==> src/rtl/lift_mod3_seq_pkg.sv <==
// Shared types and constants for the Lift-stage mod-3 sequencer.
package lift_pkg;

  localparam int N_HRSS = 701;
  localparam int COEF_W = 13;
  localparam logic [COEF_W-1:0] MINUS_ONE = 13'd8191;

  typedef enum logic [1:0] {
    IDLE,
    RUN,
    DRAIN,
    DONE
  } state_t;

endpackage

==> src/rtl/lift_mod3_seq_mod3.sv <==
// Mod-3 reduction datapath: maps an unsigned coefficient to 0, 1 or -1 (mod 2^13).
module mod3
  import lift_pkg::*;
#(
  parameter int NUM_WIDTH_LENGTH = 14
) (
  input  logic [NUM_WIDTH_LENGTH-1:0] num,
  output logic [COEF_W-1:0]           result
);

  logic [1:0] rem;

  // Horner scan from MSB to LSB: rem <- (2*rem + bit) mod 3.
  always_comb begin
    rem = 2'd0;
    for (int i = NUM_WIDTH_LENGTH - 1; i >= 0; i--) begin
      case ({rem, num[i]})
        3'b000:  rem = 2'd0;
        3'b001:  rem = 2'd1;
        3'b010:  rem = 2'd2;
        3'b011:  rem = 2'd0;
        3'b100:  rem = 2'd1;
        3'b101:  rem = 2'd2;
        default: rem = 2'd0;
      endcase
    end
  end

  always_comb begin
    case (rem)
      2'd0:    result = '0;
      2'd1:    result = COEF_W'(1);
      default: result = MINUS_ONE;
    endcase
  end

endmodule

==> src/rtl/lift_mod3_seq.sv <==
// Streams an N-coefficient polynomial from RAM through the mod-3 datapath and
// writes the reduced coefficients back (read issue, data/valid align, write).
module lift_mod3_seq
  import lift_pkg::*;
#(
  parameter int N      = N_HRSS,
  parameter int IN_W   = 14,
  parameter int OUT_W  = COEF_W,
  parameter int ADDR_W = 10
) (
  input  logic              clk,
  input  logic              rst,
  input  logic              start,
  input  logic [ADDR_W-1:0] src_base,
  input  logic [ADDR_W-1:0] dst_base,
  input  logic              hold,
  output logic              busy,
  output logic              done,
  output logic              rd_en,
  output logic [ADDR_W-1:0] rd_addr,
  input  logic [IN_W-1:0]   rd_data,
  output logic              wr_en,
  output logic [ADDR_W-1:0] wr_addr,
  output logic [OUT_W-1:0]  wr_data
);

  localparam int K_W = $clog2(N + 1);
  localparam logic [K_W-1:0] K_END = K_W'(N);

  state_t state;

  logic [K_W-1:0]    k;
  logic [K_W-1:0]    rd_k;
  logic [K_W-1:0]    s1_k;
  logic [ADDR_W-1:0] src_q;
  logic [ADDR_W-1:0] dst_q;
  logic              rd_q;
  logic              wr_q;
  logic              s1_valid;
  logic [COEF_W-1:0] red;

  mod3 #(
    .NUM_WIDTH_LENGTH(IN_W)
  ) u_mod3 (
    .num   (rd_data),
    .result(red)
  );

  // Strobes are masked during an arbiter stall; the registers behind them freeze.
  assign rd_en = rd_q & ~hold;
  assign wr_en = wr_q & ~hold;

  always_ff @(posedge clk) begin
    if (rst) begin
      state   <= IDLE;
      k       <= '0;
      rd_k    <= '0;
      src_q   <= '0;
      dst_q   <= '0;
      busy    <= 1'b0;
      done    <= 1'b0;
      rd_q    <= 1'b0;
      rd_addr <= '0;
    end else if (!hold) begin
      case (state)
        IDLE: begin
          done <= 1'b0;
          if (start) begin
            src_q   <= src_base;
            dst_q   <= dst_base;
            rd_q    <= 1'b1;
            rd_addr <= src_base;
            rd_k    <= '0;
            k       <= K_W'(1);
            busy    <= 1'b1;
            state   <= RUN;
          end
        end
        RUN: begin
          // k is the next index to issue; it reaches N once the last read is out.
          if (k == K_END) begin
            rd_q  <= 1'b0;
            state <= DRAIN;
          end else begin
            rd_addr <= src_q + ADDR_W'(k);
            rd_k    <= k;
            k       <= k + 1'b1;
          end
        end
        DRAIN: begin
          if (!s1_valid) begin
            busy  <= 1'b0;
            done  <= 1'b1;
            state <= DONE;
          end
        end
        DONE: begin
          done  <= 1'b0;
          state <= IDLE;
        end
        default: state <= IDLE;
      endcase
    end
  end

  // rd_data arrives one unstalled cycle after its read, alongside s1_valid/s1_k.
  always_ff @(posedge clk) begin
    if (rst) begin
      s1_valid <= 1'b0;
      s1_k     <= '0;
      wr_q     <= 1'b0;
      wr_addr  <= '0;
      wr_data  <= '0;
    end else if (!hold) begin
      s1_valid <= rd_q;
      s1_k     <= rd_k;
      wr_q     <= s1_valid;
      if (s1_valid) begin
        wr_addr <= dst_q + ADDR_W'(s1_k);
        wr_data <= OUT_W'(red);
      end
    end
  end

endmodule

==> config.mk <==
export PLATFORM = ihp-sg13g2
export DESIGN_NAME = lift_mod3_seq
export DESIGN_NICKNAME = d
export VERILOG_FILES = /design/src/rtl/lift_mod3_seq_pkg.sv /design/src/rtl/lift_mod3_seq_mod3.sv /design/src/rtl/lift_mod3_seq.sv
export SDC_FILE = /design/constraint.sdc
export NUM_CORES = 1
export LEC_CHECK = 0
export BUFFER_PORTS_ARGS = -buffer_cell sg13g2_buf_2
export CORE_MARGIN = 20
export CORE_UTILIZATION = 40
export DETAILED_ROUTE_END_ITERATION = 8
export SKIP_LAST_GASP = 1
export SYNTH_ARGS = -nofsm -noshare
export SYNTH_HDL_FRONTEND = slang
export SYNTH_SLANG_ARGS = --single-unit
export TNS_END_PERCENT = 30
==> constraint.sdc <==
create_clock -name clk -period 3.42 [get_ports clk]
set_input_delay 1.026 -clock clk [delete_from_list [all_inputs] [get_ports clk]]
set_output_delay 1.026 -clock clk [all_outputs]
set_load 0.005 [all_outputs]
==> flow_metrics.py, run 1 <==
metrics = {
    "power": {
        "clockPowerShare_pct": 39.8,
        "ir_drop_mv": 2.37,
        "internal_power_mw": 2.06,
        "power_frac_seq_pct": 52.1,
        "switching_power_mw": 0.427,
        "p_leak_nw": 804,
        "netSwitchingFraction_pct": 17.1,
        "combPwrFrac_pct": 8.2,
        "power_density_nw_per_um2": 223,
    },
    "floorplanning": {
        "core.rowCount": 40,
        "coreArea_um2": 23200,
        "tap_cells": 0,
        "initial_core_util_pct": 40.9,
        "dieArea_um2": 37700,
        "io_pins": 75,
        "die_y_um": 194,
        "fp.dieW_um": 194,
    },
    "hold_path": {
        "whs_endpoint": "wr_addr[6]",
        "worstHoldPathCells": 2,
        "hold_class": "register to register",
        "worstHoldStart": "wr_addr[6]",
    },
    "routing": {
        "dr.pass1.iters": 4,
        "ant_nets": 0,
        "wl_metal4_um": 460,
        "viasPerCell": 5.74,
        "vias": 4699,
        "wl_metal2_um": 9370,
        "drc_errors": 0,
        "drtIter0Drc": 289,
        "wire_per_inst_um": 21.9,
        "totalWireLength_um": 17900,
        "wl_metal3_um": 8060,
        "highest_layer": "Metal4",
    },
    "cts": {
        "cts_setup_buffers": 0,
        "cts-buffers-inserted": 17,
        "cts-root-buf": "buf_8",
        "ctsHoldBuffers": 0,
        "h-tree-depth": 4,
        "clock_latency_ns": 0.30,
        "clock_sinks": 79,
        "post_cts_resized": 0,
        "cts_tree": "done",
        "cts_buffer_depth": 2,
        "path_clk_slew_ns": 0.03,
    },
    "final_layout": {
        "stdcell_count": 818,
        "fin_nets": 857,
        "drive_gt1_share_pct": 13.4,
        "diodes": 0,
        "fillers": 1395,
        "fin_util_pct": 48.1,
        "final_common_cell": "nand2_1",
        "layout_common_cells": "120 x nand2_1, 84 x a21oi_1, 79 x dfrbpq_1, 79 x tiehi, 74 x buf_2",
        "syn_to_final_growth_pct": 17.5,
    },
    "worst_setup_path": {
        "critical_path_class": "primary input to register",
        "reg2reg_slack_ns": 1.50,
        "r2r-start": "k[2]",
        "worstSetupStartpointType": "primary input",
        "rr_worst_depth": 12,
        "r2r_end": "rd_addr[8]",
        "cp_max_fo": 8,
        "end_kind": "register",
        "arrival_ns": 2.94,
        "cp_data_required_time_ns": 3.58,
    },
    "grt": {
        "grt_max_degree": 17,
        "track_usage_pct": 6.65,
        "grt_pass1_wl_um": 29400,
        "antenna_found_initial": 0,
        "grt.overflow.total": 0,
        "grt_pass1_vias": 4819,
    },
    "yosys": {
        "avgSynthCellArea_um2": 14.1,
        "yosys_warnings": 1,
        "ys_seq_elements": 79,
        "synth_ff_type": "dfrbpq_1",
        "synth_area_um2": 9500,
        "ys_types": 42,
        "netlist_instances": 674,
        "ys_seq_area_share_pct": 40.7,
    },
    "timing": {
        "finalMaxSlewViolations": 0,
        "rsz0062_at_grt": "false",
        "drv_fanout": 1,
        "finalHoldViolations": 0,
        "tns_ns": 0,
        "relSlewSlack_pct": 83.9,
        "period_needed_ns": 2.79,
        "finalSetupViolations": 0,
        "worst_pin_slew_ns": 0.404,
        "fin_skew_ns": 0.00572,
        "min_period_over_period_pct": 81.5,
        "fmax_mhz": 359,
    },
    "outcome": {
        "violations": "fanout limit",
        "status": "finished, violations left",
    },
    "place": {
        "place_inst": 800,
        "dp_hpwl_um": 14300,
        "port_buffers": 74,
        "gp_congestion": 0.501,
    },
    "run": {
        "drv_cap": 0,
    },
}
[registers in the layout, summed over array words and instances (netlist names)]
register	count
rd_addr	10
done	1
wr_q	1
k	10
wr_data	2
rd_q	1
s1_valid	1
busy	1
src_q	10
dst_q	10
state	2
s1_k	10
rd_k	10
wr_addr	10
[cell families (layout without fill, tap and decap cells)]
kind of cell	Yosys count	after routing	synth area share, %
AND/OR/NAND/NOR	318	318	28.7
other	1	79	0.0764
buffers and inverters	77	143	7.14
multiplexers	7	7	1.36
XOR/XNOR	45	45	6.87
flip-flops	79	79	40.7
AO/OA/AOI/OAI	147	147	15.2
[layer usage]
layer | vias to the layer above | track usage (%)
Metal1 | 2541 | -
Metal2 | 2045 | 16.5
Metal5 | - | 0
Metal4 | 0 | 0.0718
Metal3 | 113 | 10.7
[how the worst max path moves through the flow]
stage / startpoint / cells after the start / endpoint / slack [ns]
4_1_cts: rd_data[10] / 13 / wr_data[0] / 0.68
2_1_floorplan: rd_data[10] / 14 / wr_data[0] / 0.67
5_1_grt: rd_data[10] / 13 / wr_data[0] / 0.45
6_report: rd_data[10] / 13 / wr_data[0] / 0.63
3_5_place_dp: rd_data[10] / 13 / wr_data[0] / 0.35
3_3_place_gp: rd_data[10] / 13 / wr_data[0] / 0.44
[synth_stat cells (2+ instances only)]
| cell type | count | area [µm²] |
|---|---|---|
| a21o_1 | 10 | 127 |
| a21oi_1 | 84 | 762 |
| a221oi_1 | 11 | 160 |
| a22oi_1 | 6 | 65.1 |
| and2_1 | 10 | 90.7 |
| and3_1 | 6 | 76.2 |
| and4_1 | 2 | 29.0 |
| and4_2 | 5 | 81.6 |
| buf_1 | 54 | 392 |
| buf_16 | 2 | 90.7 |
| buf_4 | 6 | 87.1 |
| dfrbpq_1 | 79 | 3870 |
| inv_1 | 10 | 54.4 |
| inv_2 | 3 | 21.8 |
| mux2_1 | 6 | 109 |
| nand2_1 | 120 | 871 |
| nand2b_1 | 11 | 99.8 |
| nand3_1 | 26 | 236 |
| nand3b_1 | 3 | 38.1 |
| nand4_1 | 10 | 109 |
| nor2_1 | 65 | 472 |
| nor2b_1 | 12 | 109 |
| nor2b_2 | 2 | 25.4 |
| nor3_1 | 21 | 191 |
| nor4_1 | 4 | 43.5 |
| o21ai_1 | 36 | 327 |
| or2_1 | 8 | 72.6 |
| or2_2 | 2 | 21.8 |
| or3_1 | 2 | 25.4 |
| or4_1 | 3 | 43.5 |
| xnor2_1 | 30 | 435 |
| xor2_1 | 15 | 218 |
[per-stage QoR]
step | hold slack, ns | instance area [µm²] | setup WS [ns] | power [mW]
6_report | 0.287 | 11200 | 0.634 | 2.49
5_1_grt | 0.313 | 11200 | 0.455 | 2.58
4_1_cts | 0.292 | 11200 | 0.677 | 2.51
3_5_place_dp | 0.284 | 10400 | 0.355 | 1.51
3_3_place_gp | 0.282 | 10400 | 0.445 | 1.50
2_1_floorplan | 0.273 | 10100 | 0.672 | 1.46
[area by class of cell]
class	instances	area (µm²)	share of cell area [%]
Timing Repair Buffer	112	947	8.48
Multi-Input combinational cell	517	4950	44.3
Tie cell	79	573	5.13
Clock buffer	17	749	6.71
Inverter	13	76.2	0.682
Clock inverter	1	5.44	0.0487
Sequential cell	79	3870	34.7
[worst max-delay path, stage by stage]
cell and delay (ns):
buf_2 0.06, buf_1 0.13, nor2b_2 0.12, a22oi_1 0.12, o21ai_1 0.11, o21ai_1 0.26, nand2_1 0.21, a21o_1 0.18
nor4_1 0.23, and4_2 0.23, nor3_1 0.05, and4_1 0.09, a221oi_1 0.12
[power by group through the flow]
stage               Sequential, mW  Clock, mW  Combinational [mW]
floorplan                     1.30          0               0.154
finish                        1.30      0.991               0.203
detailed placement            1.31          0               0.201
global placement              1.31          0               0.195
CTS                           1.30       1.01               0.202
global route                  1.30       1.05               0.230
Note: power is estimated with default switching activity, not from simulation.
==> run 2, diff against run 1 <==
==> constraint.sdc (replaced) <==
create_clock -name clk -period 2.4 [get_ports clk]
set_input_delay 0.72 -clock clk [delete_from_list [all_inputs] [get_ports clk]]
set_output_delay 0.72 -clock clk [all_outputs]
set_load 0.005 [all_outputs]
==> run 2 against run 1 <==
The run still ends with fanout limit unresolved. Hold slack improved by 0.0030 ns. Register-to-register slack worse by 1.0 ns. Cell count rose by 3.3%. Sequential share of layout area fell by 0.74 points. Clock power rose by 43%. Worst setup slack got worse by 0.55 ns. Non-clock buffer count grew 27. Combinational power increased by 54%. Largest power group unchanged.
==> flow_metrics.py, run 2 (same netlist as run 1, synthesis figures left out) <==
metrics = {
    "grt": {
        "grt.overflow.total": 0,
        "grt_pass1_vias": 4984,
        "grt_max_degree": 17,
        "antenna_found_initial": 0,
        "grt_pass1_wl_um": 30300,
        "track_usage_pct": 6.89,
    },
    "floorplanning": {
        "tap_cells": 0,
        "dieArea_um2": 37700,
        "io_pins": 75,
        "initial_core_util_pct": 40.9,
        "coreArea_um2": 23200,
        "die_y_um": 194,
        "fp.dieW_um": 194,
        "core.rowCount": 40,
    },
    "final_layout": {
        "fin_util_pct": 49.1,
        "stdcell_count": 845,
        "layout_common_cells": "119 x nand2_1, 83 x a21oi_1, 79 x dfrbpq_1, 79 x tiehi, 79 x buf_2",
        "final_common_cell": "nand2_1",
        "drive_gt1_share_pct": 14.3,
        "syn_to_final_growth_pct": 20.1,
        "finish.instance_area_um2": 11400,
        "diodes": 0,
        "fin_nets": 884,
    },
    "timing": {
        "rsz0062_at_grt": "true",
        "finalMaxSlewViolations": 0,
        "fmax_mhz": 431,
        "finalSetupViolations": 0,
        "worst_pin_slew_ns": 0.432,
        "fin_skew_ns": 0.00333,
        "worst_slack_ns": 0.0808,
        "relSlewSlack_pct": 82.8,
        "final.hold.worst_slack_ns": 0.290,
        "tns_ns": 0,
        "drv_fanout": 1,
        "period_needed_ns": 2.32,
        "min_period_over_period_pct": 96.6,
        "finalHoldViolations": 0,
    },
    "worst_setup_path": {
        "worstSetupStartpointType": "primary input",
        "end_kind": "register",
        "critPathSlowestCell": "o21ai_1",
        "cp_max_fo": 8,
        "crit_family": "compound AO/OA/AOI/OAI gates",
        "cp_data_required_time_ns": 2.56,
        "cpPeakStageDelay_ns": 0.22,
        "crit_chain": "buf_2 -> nor2b_2 -> a22oi_1 -> o21ai_1 -> o21ai_1 -> buf_2 -> nand3_1 -> and4_2 -> a21o_2 -> a221oi_1 -> mux2_1 -> and4_1 -> a221oi_1",
        "critical_path_class": "primary input to register",
        "arrival_ns": 2.48,
        "path_buf_inv": 2,
    },
    "place": {
        "dpl_worst_slack_ns": -0.225,
        "gp_congestion": 0.515,
        "place_inst": 825,
        "dp_hpwl_um": 14900,
        "port_buffers": 74,
        "place_area_um2": 10600,
    },
    "power": {
        "ir_drop_mv": 5.07,
        "p_leak_nw": 787,
        "power_mw": 3.58,
        "power_density_nw_per_um2": 313,
    },
    "routing": {
        "ant_nets": 0,
        "totalWireLength_um": 18700,
        "vias": 4848,
        "wire_per_inst_um": 22.1,
        "dr.pass1.iters": 4,
        "drtIter0Drc": 218,
        "drc_errors": 0,
        "viasPerCell": 5.74,
    },
    "cts": {
        "cts_tree": "done",
        "h-tree-depth": 4,
        "cts_buffer_depth": 2,
        "clock_latency_ns": 0.29,
        "clock_sinks": 79,
        "ctsHoldBuffers": 0,
        "cts-buffers-inserted": 17,
        "cts-root-buf": "buf_8",
        "path_clk_slew_ns": 0.03,
    },
    "run": {
        "drv_cap": 0,
    },
    "outcome": {
        "violations": "fanout limit",
        "status": "finished, violations left",
    },
    "hold_path": {
        "hold_class": "register to register",
    },
}
-- run 2: timing repair --
action	CTS	global route
setup buffers	0	2
resized for setup	0	6
setup endpoints to repair	0	2
-- run 2: area by class of cell --
cell class | instances | area [µm²]
tie | 79 | 573
multi-input combinational | 517 | 4970
clock buffer | 17 | 749
inverter | 13 | 76.2
sequential | 79 | 3870
timing repair buffer | 139 | 1170
clock inverter | 1 | 5.44
fill | 1409 | 11800
-- run 2: final timing paths --
kind	from	to	slack, ns	cells after the start
max	rd_data[10]	wr_data[0]	0.08	13
min	wr_addr[4]	wr_addr[4]	0.29	2
max reg2reg	k[0]	rd_addr[8]	0.50	11
min reg2reg	wr_addr[4]	wr_addr[4]	0.29	2
-- run 2: tightest hold or removal path, delay by kind of cell (launching register included) --
family / cells / cell delay [ns]
flip-flops: 1 / 0.17
AND/OR/NAND/NOR: 1 / 0.03
AO/OA/AOI/OAI: 1 / 0.05
-- run 2: report_power, final --
group	switching (mW)	internal, mW
sequential	0.0208	1.83
clock	0.418	0.997
combinational	0.182	0.129
-- run 2: metal layers --
metal,track usage (%),part of all wire (%),up-vias,routed length [µm]
Metal5,0,0,-,0
Metal4,0.275,2.9,0,551
Metal3,11.0,44,102,8190
Metal2,16.9,53,2149,9950
Metal1,-,-,2597,-
